--- src/rtl/ws_sram_writer_if.sv ---
// Bus bundle for the Write-S stage: start/done handshake, block geometry,
// S DPRAM read port and external SRAM write port.
interface ws_sram_writer_if #(
  parameter int unsigned RAM_AW = 7
);
  logic              WS_start;
  logic              WS_done;
  logic [17:0]       base_address;
  logic [8:0]        row_words;
  logic [4:0]        block_row;
  logic [5:0]        block_col;
  logic [RAM_AW-1:0] RAM_address;
  logic [31:0]       RAM_read_data;
  logic [17:0]       SRAM_address;
  logic [15:0]       SRAM_write_data;
  logic              SRAM_we_n;

  modport master (
    output WS_start, base_address, row_words, block_row, block_col,
    output RAM_read_data,
    input  WS_done, RAM_address, SRAM_address, SRAM_write_data, SRAM_we_n
  );

  modport slave (
    input  WS_start, base_address, row_words, block_row, block_col,
    input  RAM_read_data,
    output WS_done, RAM_address, SRAM_address, SRAM_write_data, SRAM_we_n
  );
endinterface

--- src/rtl/ws_sram_writer.sv ---
// Write-S stage: reads an 8x8 block of signed S values, clips to 0..255,
// packs column pairs and writes 32 words to the Y/U/V SRAM segment.
module ws_sram_writer #(
  parameter int unsigned RAM_AW     = 7,
  parameter int unsigned RAM_OFFSET = 0
) (
  input  logic                 CLOCK_50_I,
  input  logic                 Resetn,
  ws_sram_writer_if.slave      bus
);

  typedef enum logic [1:0] {
    IDLE,
    READ,
    DRAIN,
    DONE
  } state_e;

  state_e            state_q;
  logic [6:0]        cnt_q;
  logic [RAM_AW-1:0] ram_addr_q;
  logic [17:0]       row_ptr_q;
  logic [8:0]        row_words_q;
  logic [7:0]        even_q;
  logic [17:0]       sram_addr_q;
  logic [15:0]       sram_data_q;
  logic              we_n_q;
  logic              done_q;

  logic              data_vld;
  logic [5:0]        k;
  logic [7:0]        clip_byte;
  logic [17:0]       pair_addr;
  logic [17:0]       prod;
  logic [17:0]       start_ptr;

  // cnt_q counts cycles since the first RAM address; data for index cnt_q-1
  // is on RAM_read_data because of the one-cycle read latency.
  always_comb begin
    data_vld  = ((state_q == READ) && (cnt_q != 7'd0)) ||
                ((state_q == DRAIN) && (cnt_q == 7'd64));
    k         = 6'(cnt_q - 7'd1);
    if (bus.RAM_read_data[31])
      clip_byte = 8'h00;
    else if (|bus.RAM_read_data[30:8])
      clip_byte = 8'hFF;
    else
      clip_byte = bus.RAM_read_data[7:0];
    pair_addr = row_ptr_q + {16'd0, k[2:1]};
    // The only multiply is a one-shot at start; per-row advance is an add.
    prod      = 18'({10'd0, bus.block_row, 3'b000} * {9'd0, bus.row_words});
    start_ptr = bus.base_address + prod + {10'd0, bus.block_col, 2'b00};
  end

  always_ff @(posedge CLOCK_50_I or negedge Resetn) begin
    if (!Resetn) begin
      state_q     <= IDLE;
      cnt_q       <= '0;
      ram_addr_q  <= '0;
      row_ptr_q   <= '0;
      row_words_q <= '0;
      even_q      <= '0;
      sram_addr_q <= '0;
      sram_data_q <= '0;
      we_n_q      <= 1'b1;
      done_q      <= 1'b0;
    end else begin
      done_q <= 1'b0;
      we_n_q <= 1'b1;
      case (state_q)
        IDLE: begin
          if (bus.WS_start) begin
            row_ptr_q   <= start_ptr;
            row_words_q <= bus.row_words;
            cnt_q       <= '0;
            ram_addr_q  <= RAM_AW'(RAM_OFFSET);
            state_q     <= READ;
          end
        end
        READ: begin
          cnt_q <= cnt_q + 7'd1;
          if (cnt_q == 7'd63)
            state_q <= DRAIN;
          else
            ram_addr_q <= ram_addr_q + RAM_AW'(1);
        end
        DRAIN: begin
          cnt_q <= cnt_q + 7'd1;
          if (cnt_q == 7'd65) begin
            state_q <= DONE;
            done_q  <= 1'b1;
          end
        end
        DONE: begin
          state_q <= IDLE;
        end
        default: begin
          state_q <= IDLE;
        end
      endcase

      if (data_vld) begin
        if (!k[0]) begin
          even_q <= clip_byte;
        end else begin
          we_n_q      <= 1'b0;
          sram_addr_q <= pair_addr;
          sram_data_q <= {even_q, clip_byte};
          if (k[2:0] == 3'd7)
            row_ptr_q <= row_ptr_q + {9'd0, row_words_q};
        end
      end
    end
  end

  assign bus.WS_done         = done_q;
  assign bus.RAM_address     = ram_addr_q;
  assign bus.SRAM_address    = sram_addr_q;
  assign bus.SRAM_write_data = sram_data_q;
  assign bus.SRAM_we_n       = we_n_q;

endmodule

--- src/flat_wrapper.sv ---
// flat-port wrapper written by rule: the top's interface ports become plain ports
module ws_sram_writer_flat 
#(
  parameter int unsigned RAM_AW     = 7,
  parameter int unsigned RAM_OFFSET = 0
)
  (CLOCK_50_I, Resetn, bus_WS_start, bus_base_address, bus_row_words, bus_block_row, bus_block_col, bus_RAM_read_data, bus_WS_done, bus_RAM_address, bus_SRAM_address, bus_SRAM_write_data, bus_SRAM_we_n);
  ws_sram_writer_if #(.RAM_AW(RAM_AW)) bus_i ();
  input  logic CLOCK_50_I;
  input  logic Resetn;
  input wire logic [$bits(bus_i.WS_start)-1:0] bus_WS_start;
  input wire logic [$bits(bus_i.base_address)-1:0] bus_base_address;
  input wire logic [$bits(bus_i.row_words)-1:0] bus_row_words;
  input wire logic [$bits(bus_i.block_row)-1:0] bus_block_row;
  input wire logic [$bits(bus_i.block_col)-1:0] bus_block_col;
  input wire logic [$bits(bus_i.RAM_read_data)-1:0] bus_RAM_read_data;
  output wire logic [$bits(bus_i.WS_done)-1:0] bus_WS_done;
  output wire logic [$bits(bus_i.RAM_address)-1:0] bus_RAM_address;
  output wire logic [$bits(bus_i.SRAM_address)-1:0] bus_SRAM_address;
  output wire logic [$bits(bus_i.SRAM_write_data)-1:0] bus_SRAM_write_data;
  output wire logic [$bits(bus_i.SRAM_we_n)-1:0] bus_SRAM_we_n;
  assign bus_i.WS_start = bus_WS_start;
  assign bus_i.base_address = bus_base_address;
  assign bus_i.row_words = bus_row_words;
  assign bus_i.block_row = bus_block_row;
  assign bus_i.block_col = bus_block_col;
  assign bus_i.RAM_read_data = bus_RAM_read_data;
  assign bus_WS_done = bus_i.WS_done;
  assign bus_RAM_address = bus_i.RAM_address;
  assign bus_SRAM_address = bus_i.SRAM_address;
  assign bus_SRAM_write_data = bus_i.SRAM_write_data;
  assign bus_SRAM_we_n = bus_i.SRAM_we_n;
  ws_sram_writer #(.RAM_AW(RAM_AW), .RAM_OFFSET(RAM_OFFSET)) u_core (.CLOCK_50_I(CLOCK_50_I), .Resetn(Resetn), .bus(bus_i));
endmodule
--- config.mk ---
export PLATFORM = ihp-sg13g2
export DESIGN_NAME = ws_sram_writer_flat
export DESIGN_NICKNAME = d
export VERILOG_FILES = /design/src/rtl/ws_sram_writer_if.sv /design/src/rtl/ws_sram_writer.sv /design/src/flat_wrapper.sv
export SDC_FILE = /design/constraint.sdc
export NUM_CORES = 1
export LEC_CHECK = 0
export BUFFER_PORTS_ARGS = -buffer_cell sg13g2_buf_2
export CORE_UTILIZATION = 35
export DETAILED_ROUTE_END_ITERATION = 6
export PLACE_DENSITY_LB_ADDON = 0.05
export SLEW_MARGIN = 20
export SYNTH_ARGS = -nofsm -noshare
export SYNTH_HDL_FRONTEND = slang
export SYNTH_SLANG_ARGS = --single-unit
--- constraint.sdc ---
create_clock -name CLOCK_50_I -period 7.6 [get_ports CLOCK_50_I]
set_input_delay 0.38 -clock CLOCK_50_I [delete_from_list [all_inputs] [get_ports CLOCK_50_I]]
set_output_delay 0.38 -clock CLOCK_50_I [all_outputs]
set_load 0.03 [all_outputs]
--- ihp-sg13g2_excerpts/config.mk ---
# Excerpt of ihp-sg13g2/config.mk
# A value set with ?= is a default, which the design's own settings replace.
export DONT_USE_CELLS += \
sg13g2_lgcp_1 \
sg13g2_sighold \
sg13g2_slgcp_1 \
sg13g2_dfrbp_2
export IO_PLACER_V ?= Metal2
export IO_PLACER_H ?= Metal3
export MIN_ROUTING_LAYER    ?= Metal2
export MAX_ROUTING_LAYER    ?= Metal5
--- ihp-sg13g2_excerpts/tech.lef ---
# Excerpt of ihp-sg13g2/lef/sg13g2_tech.lef
LAYER Metal2
  TYPE ROUTING ;
  DIRECTION VERTICAL ;
  PITCH 0.48 ;
  WIDTH 0.20 ;
END Metal2
LAYER Metal3
  TYPE ROUTING ;
  DIRECTION HORIZONTAL ;
  PITCH 0.42 ;
  WIDTH 0.20 ;
END Metal3
LAYER Metal4
  TYPE ROUTING ;
  DIRECTION VERTICAL ;
  PITCH 0.48 ;
  WIDTH 0.20 ;
END Metal4
LAYER Metal5
  TYPE ROUTING ;
  DIRECTION HORIZONTAL ;
  PITCH 0.42 ;
  WIDTH 0.20 ;
END Metal5
# Excerpt of ihp-sg13g2/lef/sg13g2_stdcell.lef
SITE CoreSite
  CLASS CORE ;
  SIZE 0.48 BY 3.78 ;
END CoreSite
--- ihp-sg13g2_excerpts/setRC.tcl ---
# Excerpt of ihp-sg13g2/setRC.tcl
# Resistance in kohm and capacitance in pF, per um of wire. Final timing uses extracted values instead.
set_layer_rc -layer Metal2 -resistance 2.53519E-03 -capacitance 1.69121E-04
set_layer_rc -layer Metal3 -resistance 1.54329E-03 -capacitance 1.82832E-04
set_layer_rc -layer Metal4 -resistance 6.31424E-04 -capacitance 1.66454E-04
set_layer_rc -layer Metal5 -resistance 6.84051E-04 -capacitance 8.57431E-05
set_wire_rc -signal -resistance 2.07259E-03 -capacitance 1.73072E-04
set_wire_rc -clock -resistance 2.48603E-03 -capacitance 1.44812E-04
--- ihp-sg13g2_excerpts/cells.lib ---
/* Excerpt of the cell library that the flow read, with its values unchanged. It holds, for a
   selection of cell families, the type with the most total area after synthesis of the first run.
   It also covers part of the worst setup path after synthesis of the first run. Delay tables are
   given for some arcs of that path, cut to the rows and columns near its slews and loads. Where
   several tables fit an arc's edges, the slowest sets its delay; tables that set no delay on this
   path are left out. Other cells, attributes and tables are omitted. */
/* ihp-sg13g2/lib/sg13g2_stdcell_typ_1p20V_25C.lib */
library (sg13g2_stdcell_typ_1p20V_25C) {
  delay_model : table_lookup;
  capacitive_load_unit (1,pf);
  leakage_power_unit : "1pW";
  time_unit : "1ns";
  voltage_unit : "1V";
  nom_temperature : 25;
  nom_voltage : 1.2;
  operating_conditions (sg13g2_stdcell_typ_1p20V_25C) {
    process : 1;
    temperature : 25;
    voltage : 1.2;
  }
  lu_table_template (TIMING_DELAY_7x7ds1) {
    variable_1 : input_net_transition;
    variable_2 : total_output_net_capacitance;
  }
  cell (sg13g2_a21oi_1) {
    area : 9.072;
    cell_leakage_power : 114.477;
    pin (Y) {
      direction : "output";
      function : "!((A1*A2)+B1)";
      max_capacitance : 0.3;
    }
    pin (A1) {
      direction : "input";
      capacitance : 0.00301392;
    }
    pin (A2) {
      direction : "input";
      capacitance : 0.00304949;
    }
    pin (B1) {
      direction : "input";
      capacitance : 0.00287829;
    }
  }
  cell (sg13g2_a221oi_1) {
    area : 14.5152;
    pin (Y) {
      direction : "output";
      function : "!((A1*A2)+(B1*B2)+C1)";
      max_capacitance : 0.3;
      timing () {
        related_pin : "A1";
        timing_sense : negative_unate;
        timing_type : combinational;
        when : "(A2 * !B1 * !B2 * !C1)";
        cell_fall (TIMING_DELAY_7x7ds1) {
          index_1 ("0.0186, 0.0966, 0.174");
          index_2 ("0.001, 0.0234");
          values ( \
            "0.0513112, 0.151401", \
            "0.0874307, 0.193523", \
            "0.111719, 0.232021" \
          );
        }
      }
    }
    pin (A1) {
      direction : "input";
      capacitance : 0.00296655;
    }
    pin (A2) {
      direction : "input";
      capacitance : 0.00300247;
    }
    pin (B1) {
      direction : "input";
      capacitance : 0.00292453;
    }
    pin (B2) {
      direction : "input";
      capacitance : 0.00302059;
    }
    pin (C1) {
      direction : "input";
      capacitance : 0.0028559;
    }
  }
  cell (sg13g2_buf_4) {
    area : 14.5152;
    pin (X) {
      direction : "output";
      function : "A";
      max_capacitance : 1.2;
      timing () {
        related_pin : "A";
        timing_sense : positive_unate;
        timing_type : combinational;
        cell_rise (TIMING_DELAY_7x7ds1) {
          index_1 ("0.0186, 0.0966, 0.174");
          index_2 ("0.001, 0.0936");
          values ( \
            "0.0708627, 0.146472", \
            "0.112562, 0.189354", \
            "0.142069, 0.221334" \
          );
        }
      }
    }
    pin (A) {
      direction : "input";
      capacitance : 0.00370215;
    }
  }
  cell (sg13g2_dfrbpq_1) {
    area : 48.9888;
    cell_leakage_power : 510.516;
    pin (Q) {
      direction : "output";
      function : "IQ";
      max_capacitance : 0.3;
    }
    pin (CLK) {
      direction : "input";
      capacitance : 0.00276968;
    }
    pin (D) {
      direction : "input";
      capacitance : 0.00141962;
    }
    pin (RESET_B) {
      direction : "input";
      capacitance : 0.00508666;
    }
    ff (IQ,IQN) {
      clear : "RESET_B'";
      clocked_on : "CLK";
      next_state : "D";
    }
  }
  cell (sg13g2_mux2_1) {
    area : 18.144;
    pin (X) {
      direction : "output";
      function : "(!S*A0)+(S*A1)";
      max_capacitance : 0.3;
      timing () {
        related_pin : "S";
        timing_sense : negative_unate;
        timing_type : combinational;
        when : "(A0 * !A1)";
        cell_fall (TIMING_DELAY_7x7ds1) {
          index_1 ("0.174, 0.3294");
          index_2 ("0.001, 0.0234");
          values ( \
            "0.193266, 0.259153", \
            "0.223782, 0.289763" \
          );
        }
      }
    }
    pin (A0) {
      direction : "input";
      capacitance : 0.00278055;
    }
    pin (A1) {
      direction : "input";
      capacitance : 0.00288461;
    }
    pin (S) {
      direction : "input";
      capacitance : 0.00505031;
    }
  }
  cell (sg13g2_nand2_1) {
    area : 7.2576;
    pin (Y) {
      direction : "output";
      function : "!(A*B)";
      max_capacitance : 0.3;
      timing () {
        related_pin : "A";
        timing_sense : negative_unate;
        timing_type : combinational;
        cell_rise (TIMING_DELAY_7x7ds1) {
          index_1 ("0.0186, 0.0966");
          index_2 ("0.001, 0.0234");
          values ( \
            "0.022718, 0.0868603", \
            "0.0437056, 0.129513" \
          );
        }
      }
    }
    pin (A) {
      direction : "input";
      capacitance : 0.00288593;
    }
    pin (B) {
      direction : "input";
      capacitance : 0.00297812;
    }
  }
  cell (sg13g2_or4_1) {
    area : 14.5152;
    pin (X) {
      direction : "output";
      function : "(A+B+C+D)";
      max_capacitance : 0.3;
      timing () {
        related_pin : "B";
        timing_sense : positive_unate;
        timing_type : combinational;
        cell_fall (TIMING_DELAY_7x7ds1) {
          index_1 ("0.0186, 0.0966, 0.174");
          index_2 ("0.001, 0.0234, 0.039");
          values ( \
            "0.181325, 0.268258, 0.309495", \
            "0.207851, 0.294941, 0.336359", \
            "0.227657, 0.315357, 0.35701" \
          );
        }
      }
    }
    pin (A) {
      direction : "input";
      capacitance : 0.00258785;
    }
    pin (B) {
      direction : "input";
      capacitance : 0.00249715;
    }
    pin (C) {
      direction : "input";
      capacitance : 0.00246439;
    }
    pin (D) {
      direction : "input";
      capacitance : 0.00238229;
    }
  }
  cell (sg13g2_xnor2_1) {
    area : 14.5152;
    cell_leakage_power : 194.767;
    pin (Y) {
      direction : "output";
      function : "!(A^B)";
      max_capacitance : 0.3;
      timing () {
        related_pin : "B";
        timing_sense : non_unate;
        timing_type : combinational;
        cell_rise (TIMING_DELAY_7x7ds1) {
          index_1 ("0.0966, 0.174");
          index_2 ("0.001, 0.0234");
          values ( \
            "0.0754391, 0.216223", \
            "0.0931871, 0.250497" \
          );
        }
      }
    }
    pin (A) {
      direction : "input";
      capacitance : 0.00562179;
    }
    pin (B) {
      direction : "input";
      capacitance : 0.00508831;
    }
  }
}
* Cells and area after synthesis of the first run, for the excerpt's cell types
** Cells by type
- dfrbpq_1 :: number 87, total area 4262.0 sq um
- xnor2_1 :: number 94, total area 1364.4 sq um
- a21oi_1 :: number 96, total area 870.9 sq um
- nand2_1 :: number 109, total area 791.1 sq um
- mux2_1 :: number 42, total area 762.0 sq um
- a221oi_1 :: number 27, total area 391.9 sq um
- buf_4 :: number 5, total area 72.6 sq um
- or4_1 :: number 2, total area 29.0 sq um
- other types (25) :: number 605, total area 5629.3 sq um
- all cells :: number 1067, total area 14173.3 sq um

* Slew, load and delay along the worst setup path after synthesis of the first run
Ideal clock, no wire load.
** Launch
- Path kind :: input port to flip-flop
- Arrival at the input port :: 0.3800 ns
** Arc by arc
- buf_8 :: pins A->X, edge in and out fall->fall, slew at the input 0.0000 ns, load capacitance 0.0214 pF, cell delay 0.0613 ns
- buf_8 :: pins A->X, edge in and out fall->fall, slew at the input 0.0230 ns, load capacitance 0.0286 pF, cell delay 0.0748 ns
- nand2_1 :: pins A->Y, edge in and out fall->rise, slew at the input 0.0264 ns, load capacitance 0.0084 pF, cell delay 0.0466 ns
- nand3_1 :: pins B->Y, edge in and out rise->fall, slew at the input 0.0488 ns, load capacitance 0.0029 pF, cell delay 0.0753 ns
- a221oi_1 :: pins B1->Y, edge in and out fall->rise, slew at the input 0.0557 ns, load capacitance 0.0051 pF, cell delay 0.1452 ns
- xnor2_1 :: pins B->Y, edge in and out rise->rise, slew at the input 0.1337 ns, load capacitance 0.0177 pF, cell delay 0.1945 ns
- xnor2_1 :: pins A->Y, edge in and out rise->rise, slew at the input 0.1834 ns, load capacitance 0.0091 pF, cell delay 0.1544 ns
- xnor2_1 :: pins A->Y, edge in and out rise->rise, slew at the input 0.1189 ns, load capacitance 0.0267 pF, cell delay 0.2459 ns
- mux2_1 :: pins S->X, edge in and out rise->fall, slew at the input 0.2487 ns, load capacitance 0.0030 pF, cell delay 0.2137 ns
- a22oi_1 :: pins B2->Y, edge in and out fall->rise, slew at the input 0.0358 ns, load capacitance 0.0106 pF, cell delay 0.1125 ns
- and2_1 :: pins A->X, edge in and out rise->rise, slew at the input 0.1295 ns, load capacitance 0.0039 pF, cell delay 0.1164 ns
- buf_4 :: pins A->X, edge in and out rise->rise, slew at the input 0.0334 ns, load capacitance 0.0206 pF, cell delay 0.0948 ns
- a221oi_1 :: pins A1->Y, edge in and out rise->fall, slew at the input 0.0383 ns, load capacitance 0.0053 pF, cell delay 0.0800 ns
- or4_1 :: pins B->X, edge in and out fall->fall, slew at the input 0.0817 ns, load capacitance 0.0092 pF, cell delay 0.2348 ns
- a221oi_1 :: pins B2->Y, edge in and out fall->rise, slew at the input 0.0620 ns, load capacitance 0.0039 pF, cell delay 0.1490 ns
- buf_4 :: pins A->X, edge in and out rise->rise, slew at the input 0.1194 ns, load capacitance 0.0280 pF, cell delay 0.1438 ns
- a21oi_1 :: pins A2->Y, edge in and out rise->fall, slew at the input 0.0484 ns, load capacitance 0.0089 pF, cell delay 0.0893 ns
- a221oi_1 :: pins B2->Y, edge in and out fall->rise, slew at the input 0.1075 ns, load capacitance 0.0035 pF, cell delay 0.1621 ns
- o21ai_1 :: pins A2->Y, edge in and out rise->fall, slew at the input 0.1180 ns, load capacitance 0.0138 pF, cell delay 0.1293 ns
- nor4_2 :: pins B->Y, edge in and out fall->rise, slew at the input 0.0993 ns, load capacitance 0.0058 pF, cell delay 0.1610 ns
- nor3_2 :: pins B->Y, edge in and out rise->fall, slew at the input 0.1145 ns, load capacitance 0.0014 pF, cell delay 0.0572 ns
** At the end point
- Data arrival time :: 3.1220 ns
- Required time :: 7.4775 ns
- Setup slack :: 4.3555 ns

==> run summary, run 1 <==
HPWL Detailed: 23,870 um
Final Hold Viols: 0
Post-CTS Setup Inserts: 0
DR DRC count: 0
critical path arrival: 3.95 ns
reg2reg path depth: 16
CTS tree: done
Final GP Congestion: 0.4755
crit path capture: u_core.row_ptr_q[17]$_DFF_PN0_
Net count, final: 1,251
Syn. warnings: 1
largest net degree at the start of global routing: 17
P_leak: 1548 nW
run status: finished with violations
CP Capture Type: flip-flop
Tcrit/Tclk final: 49.64%
total of max-cap violations: 0
prevailing post-synth register cell: dfrbpq_1
share of layout cells above drive strength 1: 11.48%
Fmax: 0.2650 GHz
Layout Skew: 0.003448 ns
Peak VDD IR: 6153 uV
Psw: 0.0008434 W
die width: 236.2 um
ant diodes: 0
worst-path cell chain: buf_2 -> buf_1 -> buf_1 -> a22oi_1 -> o21ai_1 -> xnor2_1 -> xnor2_1 -> xnor2_1 -> nor3_1 -> a21oi_2 -> xnor2_1 -> xnor2_1 -> a221oi_1 -> or4_1 -> a221oi_1 -> a21oi_1 -> a221oi_1 -> o21ai_1 -> nor4_2 -> nor3_2
worst skew pair latency: 0.29 ns
Post-Syn Area: 14,170 sq um
average size of a mapped cell: 13.28 sq um
average wire per standard cell: 24.26 um
combinational power share: 41.6%
All-Layer GR Usage: 6.834%
Initial DRC Count: 315
Worst-path clk slew: 0.03 ns
Final Max Slew Viols: 0
Syn Nets: 1,140
Chip Height: 236.2 um
area post-placement: 14,880 sq um
DR WL Metal3: 13,620 um
Finished Cell Area: 15,680 sq um
first-pass GRT wire length: 45,730 um
clock buffer depth: 2
number of setup violations in the final report: 0
CP most frequent cell: xnor2_1
H-Tree Depth: 4
max-fanout violation count: 1
clock sink total: 87
Worst R2R Setup Slack: 5.19 ns
crit path from: bus_block_row[3]
Metal2 WL: 14,760 um
io pins: 116
total wire length: 28,750 um
cts bufs inserted: 17
Yosys top cell area share: 30.07%
CP max FO: 8
Critical R2R Capture: u_core.row_ptr_q[9]$_DFF_PN0_
vias in the first global route: 7,419
Reg power frac: 40.0%
Hold Path Class: in -> reg
CTS Hold Bufs: 0
CTS root buffer: buf_8
Synth-to-Final Area Change: 10.62%
Pwr Density: 160.6 nW/um^2
internal power: 0.001673 W
Net Sw Frac: 33.49%
RSZ-0062 raised after global routing: no
Worst Tran Pin Value: 0.5093 ns
Startpoint Class: primary input
Seq/Total Area, Yosys: 30.07%
total gr overflow: 0
number of gates resized after CTS: 0
worst reg2reg path startpoint: u_core.row_ptr_q[0]$_DFF_PN0_
TAP cells: 0
post-synthesis register bit count: 87
largest stage delay on the critical path: 0.45 ns
Metal4 wire length: 368 um
clock share of power: 18.4%
I/O Buffers: 115
drt pass-1 iters: 5
antenna violations before repair: 0
slew margin rel.: 79.69%
failing checks: fanout limit
min cycle time layout: 3.773 ns
vias after detailed routing: 7,204
Setup WS post-layout: 3.827 ns
synth unique cells: 33
Initial Util: 35.94%
die area: 55,810 sq um
core box area: 39,440 sq um
critical path required time: 7.78 ns
post-synthesis cell count: 1,067
Via density: 6.079
Yosys top cell by area: dfrbpq_1
WS Path Type: in -> reg
total power: 0.002518 W
synth top area cells: dfrbpq_1, xnor2_1, a21oi_1
Place WS: 3.548 ns
Worst path slowest cell: a221oi_1
setup tns final: 0 ns
Antenna Nets Post-Route: 0
Cell Rows: 52
## cell type report
class,instances,area [sq um]
clock inverter,9,48.99
sequential,87,4262
clock buffer,17,749.3
fill,2581,23760
inverter,53,288.5
timing repair buffer,180,1515
multi-input combinational,839,8816
## worst min-delay path by stage
stage               slack [ns]                               startpoint  cells after the start                                      end
floorplan                 0.29              u_core.cnt_q[5]$_DFFE_PN0P_                      2              u_core.cnt_q[5]$_DFFE_PN0P_
global placement          0.29  u_core.bus.SRAM_address[16]$_DFFE_PN0P_                      2  u_core.bus.SRAM_address[16]$_DFFE_PN0P_
detailed placement        0.29  u_core.bus.SRAM_address[16]$_DFFE_PN0P_                      2  u_core.bus.SRAM_address[16]$_DFFE_PN0P_
CTS                       0.27                         bus_row_words[7]                      3        u_core.row_words_q[7]$_DFFE_PN0P_
global route              0.28                                   Resetn                      1            u_core.state_q[0]$_DFFE_PN0P_
finish                    0.29                         bus_row_words[7]                      3        u_core.row_words_q[7]$_DFFE_PN0P_
## sequential cells by signal, indices dropped and copies added, names as in the netlist
register	count
u_core.state_q	2
u_core.bus.WS_done	1
u_core.row_words_q	9
u_core.row_ptr_q	18
u_core.bus.SRAM_write_data	16
u_core.even_q	8
u_core.bus.RAM_address	7
u_core.cnt_q	7
u_core.bus.SRAM_we_n	1
u_core.bus.SRAM_address	18
## stage by stage
stage / hold WS [ns] / instances / util (%)
2_1_floorplan: 0.2875 / 1067 / -
3_3_place_gp: 0.2939 / 1159 / 37.73
3_5_place_dp: 0.2946 / 1159 / 37.73
4_1_cts: 0.2735 / 1185 / 39.76
5_1_grt: 0.2850 / 1185 / 39.76
6_report: 0.2878 / 1185 / 39.76
## cell usage after synthesis, drive strengths merged (6+ instances only)
master	count
a21oi	98
and4	6
and2	36
nor4	13
dfrbpq	87
a21o	24
nand3	25
mux2	42
inv	53
nor3	22
buf	88
nand2b	27
nand4	17
a22oi	22
xor2	34
nor2	98
or2	22
and3	12
o21ai	77
nor2b	16
a221oi	27
or3	8
nand3b	8
xnor2	94
nand2	109
## routing by layer
| layer | GRT usage, % | up-vias | part of all wire [%] |
|---|---|---|---|
| Metal4 | 0 | 0 | 1.3 |
| Metal2 | 16.22 | 3233 | 51 |
| Metal5 | 0 | - | 0 |
| Metal3 | 11.53 | 56 | 47 |
| Metal1 | - | 3915 | - |
## worst max-delay path: cells and delay by family
family,cells,cell delay [ns]
and+or+nand+nor,4,0.69
AOI/OAI and AO/OA,8,1.53
xor gates and xnor gates,5,0.95
buffers and inverters,3,0.41
## placed cells by master, fill, tap and decap left out, drive strengths merged, types with 8 or more instances in the layout
master,instances
and3,12
nand4,17
nor3,22
o21ai,77
xnor2,94
nor2b,16
and2,36
dfrbpq,87
nand3b,8
a22oi,22
nor2,98
or3,8
nand2b,27
mux2,42
a21o,24
or2,22
a21oi,98
buf,197
inv,62
nand3,25
a221oi,27
xor2,34
nand2,109
nor4,13
## kinds of logic (layout without fill, tap and decap cells)
group | after synthesis | after routing | share of synthesized area (%)
and+or+nand+nor | 421 | 421 | 25.83
buffers and inverters | 141 | 259 | 7.732
xor gates and xnor gates | 128 | 128 | 13.11
AOI/OAI and AO/OA | 248 | 248 | 17.88
DFF | 87 | 87 | 30.07
muxes | 42 | 42 | 5.377
## power by group through the flow
stage	clock (W)	sequential (W)	combinational (W)
after floorplan	0	0.00106	0.000752
after global placement	0	0.00101	0.00106
after detailed placement	0	0.00101	0.00106
after CTS	0.000474	0.00101	0.00106
after global routing	0.000490	0.00103	0.00117
final	0.000464	0.00101	0.00105
No activity file was read; power rests on OpenSTA's default activity.
==> run 2: changes to the inputs <==
--- a/config.mk
+++ b/config.mk
@@ -5,6 +5,7 @@
 export SDC_FILE = /design/constraint.sdc
 export NUM_CORES = 1
 export LEC_CHECK = 0
+export ABC_AREA = 1
 export BUFFER_PORTS_ARGS = -buffer_cell sg13g2_buf_2
 export CORE_UTILIZATION = 35
 export DETAILED_ROUTE_END_ITERATION = 6
==> constraint.sdc (replaced) <==
create_clock -name CLOCK_50_I -period 3.5 [get_ports CLOCK_50_I]
set_input_delay 0.175 -clock CLOCK_50_I [delete_from_list [all_inputs] [get_ports CLOCK_50_I]]
set_output_delay 0.175 -clock CLOCK_50_I [all_outputs]
set_load 0.03 [all_outputs]
==> run 2 against run 1 <==
Against the previous run:
- the run still ends with fanout limit unresolved
- non-clock buffer count shrank 26
- worst hold slack lost 0.19 ns
- clock power grew 120%
- critical path depth grew 7
- sequential share of layout area grew 2.9 points
- synthesized cell count shrank 5.9%
- cell area shrank 9.5%
- power grew 110%
- utilization grew 0.96 points
==> run summary, run 2 <==
critical path required time: 3.67 ns
cts bufs inserted: 17
Hold Path Class: in -> reg
average size of a mapped cell: 12.43 sq um
P_leak: 1339 nW
Critical R2R Capture: u_core.bus.SRAM_address[14]$_DFFE_PN0P_
Via density: 5.409
die area: 50,100 sq um
total wire length: 24,320 um
critical path arrival: 2.89 ns
Net count, final: 1,219
Post-Syn Area: 12,480 sq um
Yosys top cell by area: dfrbpq_1
CP Capture Type: flip-flop
Final Instance Count excl. Fillers: 1,153
Post-CTS Setup Inserts: 0
Critical Path Stages: 27
clock sink total: 87
Worst Tran Pin Value: 0.3379 ns
Metal2 track demand over resource: 15.93%
total gr overflow: 0
RSZ-0062 raised after global routing: no
H-Tree Depth: 4
hold_ws: 0.09959 ns
Pwr Density: 369.7 nW/um^2
Worst R2R Setup Slack: 0.92 ns
core box area: 34,850 sq um
run status: finished with violations
Yosys top cell area share: 34.15%
synth top area cells: dfrbpq_1, nand2_1, xnor2_1
Worst path slowest cell: nand3_1
reg2reg path depth: 29
share of layout cells above drive strength 1: 17.69%
crit path from: bus_block_row[3]
Layout Skew: 0.003302 ns
Synth-to-Final Area Change: 13.71%
post-synthesis cell count: 1,004
number of setup violations in the final report: 0
grt peak-use layer: Metal2
Final Hold Viols: 0
CTS Hold Bufs: 0
min cycle time layout: 2.725 ns
post-synthesis register bit count: 87
ant diodes: 0
Worst-path clk slew: 0.03 ns
CP delay by family, top: simple AND/OR/NAND/NOR gates
average wire per standard cell: 21.09 um
CTS tree: done
Syn Nets: 1,077
Initial DRC Count: 218
Final GP Congestion: 0.5755
most frequent cells in the layout: nand2_1, inv_1, buf_2
Startpoint Class: primary input
total power: 0.005246 W
max-fanout violation count: 1
synth unique cells: 33
failing checks: fanout limit
vias after detailed routing: 6,237
count leader, synth: nand2_1
vias in the first global route: 6,387
worst hold stages: 3
largest stage delay on the critical path: 0.18 ns
top cells by instance count after synthesis: nand2_1, inv_1, nor2_1
setup tns final: 0 ns
routing usage on Metal3: 10.76%
TAP cells: 0
Tcrit/Tclk final: 77.86%
Cell Rows: 49
slew margin rel.: 86.53%
All-Layer GR Usage: 6.541%
crit path capture: u_core.row_ptr_q[17]$_DFF_PN0_
CTS root buffer: buf_8
largest net degree at the start of global routing: 17
Initial Util: 35.81%
Crit path buffers/inverters: 3
CP max FO: 7
total of max-cap violations: 0
Final Max Slew Viols: 0
first-pass GRT wire length: 38,910 um
Syn. warnings: 1
clock buffer depth: 2
worst skew pair latency: 0.29 ns
drt pass-1 iters: 4
io pins: 116
Metal4 usage: 0%
Peak VDD IR: 8717 uV
I/O Buffers: 115
placed cell count: 1,127
worst reg2reg path startpoint: u_core.cnt_q[0]$_DFFE_PN0P_
number of gates resized after CTS: 0
Chip Height: 223.8 um
WS Path Type: in -> reg
die width: 223.8 um
prevailing post-synth register cell: dfrbpq_1
fin util: 40.72%
Fmax: 0.3670 GHz
most common cell after layout, fill and taps aside: nand2_1
DR DRC count: 0
CP most frequent cell: nand2_2
Antenna Nets Post-Route: 0
HPWL Detailed: 20,550 um
Seq/Total Area, Yosys: 34.15%
antenna violations before repair: 0
==> run 2: final cells by class <==
cell class | count | area [sq um]
Clock buffer | 17 | 749.3
Clock inverter | 9 | 48.99
Fill cell | 2338 | 20660
Inverter | 157 | 863.7
Multi-Input combinational cell | 729 | 6940
Sequential cell | 87 | 4262
Timing Repair Buffer | 154 | 1326
==> run 2: power breakdown <==
part | internal, W | switching [W]
registers | 0.00198 | 0.000170
clock network | 0.000691 | 0.000312
logic | 0.000828 | 0.00126
total | 0.00350 | 0.00174
==> run 2: logic make-up after synthesis <==
kind of cell / synth area share, %
and+or+nand+nor: 32.63
buffers and inverters: 10.24
AOI/OAI and AO/OA: 10.89
DFF: 34.15
xor gates and xnor gates: 9.771
muxes: 2.326
==> run 2: metal layers <==
metal | up-vias | routed length (um)
Metal2 | 2688 | 12940
Metal5 | - | 6
Metal3 | 52 | 11190
Metal1 | 3495 | -
Metal4 | 2 | 178
==> run 2: worst register-to-register path: cells and delay by family, from the launching register on <==
kind                   cells  stage delay, ns
AND/OR/NAND/NOR           15            1.22
buffers and inverters     10            0.59
XOR/XNOR                   2            0.30
flip-flops                 1            0.22
AO/OA/AOI/OAI              2            0.16
==> run 2: metrics by stage <==
| step | area [sq um] | worst slack (ns) |
|---|---|---|
| after floorplan | 12480 | 1.022 |
| after global placement | 13390 | 0.4925 |
| after detailed placement | 13390 | 0.4568 |
| after CTS | 14190 | 0.7736 |
| after global routing | 14190 | 0.4256 |
| final | 14190 | 0.7750 |
==> run 2: how the worst min path moves through the flow <==
stage | to | start | slack (ns)
after floorplan | u_core.cnt_q[4]$_DFFE_PN0P_ | u_core.cnt_q[4]$_DFFE_PN0P_ | 0.26
after global placement | u_core.bus.SRAM_write_data[11]$_DFFE_PN0P_ | u_core.bus.SRAM_write_data[11]$_DFFE_PN0P_ | 0.28
after detailed placement | u_core.bus.SRAM_write_data[11]$_DFFE_PN0P_ | u_core.bus.SRAM_write_data[11]$_DFFE_PN0P_ | 0.28
after CTS | u_core.row_ptr_q[1]$_DFF_PN0_ | bus_base_address[1] | 0.08
after global routing | u_core.row_ptr_q[0]$_DFF_PN0_ | bus_base_address[0] | 0.1
final | u_core.row_ptr_q[0]$_DFF_PN0_ | bus_base_address[0] | 0.1
==> run 3: changes to the inputs <==
--- a/config.mk
+++ b/config.mk
@@ -5,7 +5,7 @@
 export SDC_FILE = /design/constraint.sdc
 export NUM_CORES = 1
 export LEC_CHECK = 0
-export ABC_AREA = 1
+export ABC_AREA = 0
 export BUFFER_PORTS_ARGS = -buffer_cell sg13g2_buf_2
 export CORE_UTILIZATION = 35
 export DETAILED_ROUTE_END_ITERATION = 6
==> constraint.sdc (replaced) <==
create_clock -name CLOCK_50_I -period 2.8 [get_ports CLOCK_50_I]
set_input_delay 0.14 -clock CLOCK_50_I [delete_from_list [all_inputs] [get_ports CLOCK_50_I]]
set_output_delay 0.14 -clock CLOCK_50_I [all_outputs]
set_load 0.03 [all_outputs]
==> run 3 against run 2 <==
Against the previous run:
- utilization rose by 4.8 points
- final cell count up 24%
- setup slack worse by 0.69 ns
- critical path type unchanged
- sequential power up 27%
- the flow still finishes with violations (fanout limit)
- clock skew up 0.0014 ns
- largest cell class unchanged
==> run summary, run 3 (synthesis gave the netlist of run 1 again) <==
largest stage delay on the critical path: 0.24 ns
CTS root buffer: buf_8
Antenna Nets Post-Route: 0
Via density: 5.581
total gr overflow: 0
cts bufs inserted: 17
Critical R2R Capture: u_core.row_ptr_q[12]$_DFF_PN0_
Net count, final: 1,492
Chip Height: 236.2 um
All-Layer GR Usage: 7.277%
Final GP Congestion: 0.4727
HPWL Detailed: 25,680 um
Final Instance Count excl. Fillers: 1,426
worst skew pair latency: 0.30 ns
clock sink total: 87
Hold Path Class: in -> reg
Final Max Slew Viols: 0
Setup WS post-layout: 0.08078 ns
worst hold stages: 3
Net Sw Frac: 33.48%
total wire length: 31,000 um
Worst path slowest cell: or4_1
CP max FO: 7
Psw: 0.002430 W
H-Tree Depth: 4
WS Path Type: in -> reg
placed cell count: 1,366
routing usage on Metal3: 11.99%
min cycle time layout: 2.719 ns
Metal2 track demand over resource: 17.64%
slew margin rel.: 85.45%
Initial DRC Count: 298
io pins: 116
vias in the first global route: 8,044
CP Capture Type: flip-flop
DR DRC count: 0
most common cell after layout, fill and taps aside: buf_1
largest net degree at the start of global routing: 17
Initial Util: 35.94%
clock share of power: 17.4%
CTS Hold Bufs: 0
Synth-to-Final Area Change: 26.52%
Layout Skew: 0.004688 ns
failing checks: fanout limit
Tcrit/Tclk final: 97.12%
vias after detailed routing: 7,959
combinational power share: 45.1%
reg2reg path depth: 16
drt pass-1 iters: 4
number of setup violations in the final report: 0
average wire per standard cell: 21.74 um
core box area: 39,440 sq um
Worst-path clk slew: 0.03 ns
hold_ws: 0.06550 ns
setup tns final: 0 ns
Pwr Density: 404.7 nW/um^2
Final Hold Viols: 0
critical path required time: 2.95 ns
CTS tree: done
total of max-cap violations: 0
Startpoint Class: primary input
Fmax: 0.3678 GHz
Reg power frac: 37.5%
max-fanout violation count: 1
Worst Tran Pin Value: 0.3648 ns
TAP cells: 0
Cell Rows: 52
ant diodes: 0
RSZ-0062 raised after global routing: yes
internal power: 0.004827 W
die area: 55,810 sq um
worst reg2reg path startpoint: u_core.row_ptr_q[0]$_DFF_PN0_
worst hold endpoint: u_core.row_ptr_q[1]$_DFF_PN0_
clock buffer depth: 2
die width: 236.2 um
HP Start: bus_base_address[1]
antenna violations before repair: 0
critical path arrival: 2.87 ns
Metal4 usage: 0%
Worst R2R Setup Slack: 0.38 ns
grt peak-use layer: Metal2
share of layout cells above drive strength 1: 14.52%
Place WS: -0.5694 ns
most frequent cells in the layout: buf_1, buf_2, nand2_1
P_leak: 1426 nW
first-pass GRT wire length: 48,830 um
I/O Buffers: 115
run status: finished with violations
Peak VDD IR: 6919 uV
run 3: cell count changes in the layout (fill, tap and decap cells not counted), moves of 35 or more:
cell and delta:
buf_1 +223, inv_1 -100, nand2_1 -70, nand2_2 -46
nand3_1 -44, xnor2_1 +35
run 3: area by class of cell:
| class | count | area (sq um) |
|---|---|---|
| fillers | 2510 | 21500 |
| clock buffers | 17 | 749.3 |
| repair buffers | 421 | 3607 |
| flip-flops and latches | 87 | 4262 |
| inverters | 53 | 290.3 |
| multi-input cells | 839 | 8976 |
| clock inverters | 9 | 48.99 |
run 3: routing by layer:
metal   wire [um]  up-vias  share of wire [%]
Metal5          0        -                  0
Metal4        211        0               0.68
Metal3      14120       63                 46
Metal2      16660     3501                 54
Metal1          -     4395                  -
run 3: what timing repair did:
| item | 4_1_cts | 5_1_grt |
|---|---|---|
| hold endpoints to repair | 0 | 0 |
| endpoints found under the setup margin | 5 | 5 |
| gates resized for setup | 12 | 55 |
| cloned | 0 | 0 |
| pin swaps | 11 | 65 |
| setup buffers | 8 | 27 |
run 3: worst max path at each step:
stage	from	cells past startpoint	slack, ns	endpoint
4_1_cts	bus_row_words[2]	23	0.0005	u_core.row_ptr_q[15]$_DFF_PN0_
3_5_place_dp	bus_block_row[2]	23	-0.57	u_core.row_ptr_q[17]$_DFF_PN0_
3_3_place_gp	bus_block_row[2]	23	-0.54	u_core.row_ptr_q[17]$_DFF_PN0_
6_report	bus_row_words[1]	25	0.08	u_core.row_ptr_q[15]$_DFF_PN0_
2_1_floorplan	bus_block_row[2]	21	-0.17	u_core.row_ptr_q[16]$_DFF_PN0_
5_1_grt	bus_block_row[2]	24	-0.21	u_core.row_ptr_q[15]$_DFF_PN0_
run 3: stage by stage:
stage | utilization (%) | cell area [sq um] | total power, W
after floorplan | - | 14250 | 0.004920
after global placement | 41.74 | 16460 | 0.005876
after detailed placement | 41.74 | 16460 | 0.005889
after CTS | 44.07 | 17380 | 0.007207
after global routing | 45.47 | 17930 | 0.007774
final | 45.47 | 17930 | 0.007258
run 3: power by group through the flow:
stage | registers (W) | logic (W) | clock network (W)
after floorplan | 0.00287 | 0.00205 | 0
after global placement | 0.00274 | 0.00314 | 0
after detailed placement | 0.00274 | 0.00314 | 0
after CTS | 0.00273 | 0.00319 | 0.00129
after global routing | 0.00279 | 0.00365 | 0.00134
final | 0.00272 | 0.00327 | 0.00127
run 3: worst max-delay path: cells and delay by family:
kind            cells  cell delay, ns
xor+xnor            2            0.22
mux                 1            0.15
simple gates        7            0.90
compound gates      7            0.74
buf+inv             8            0.71
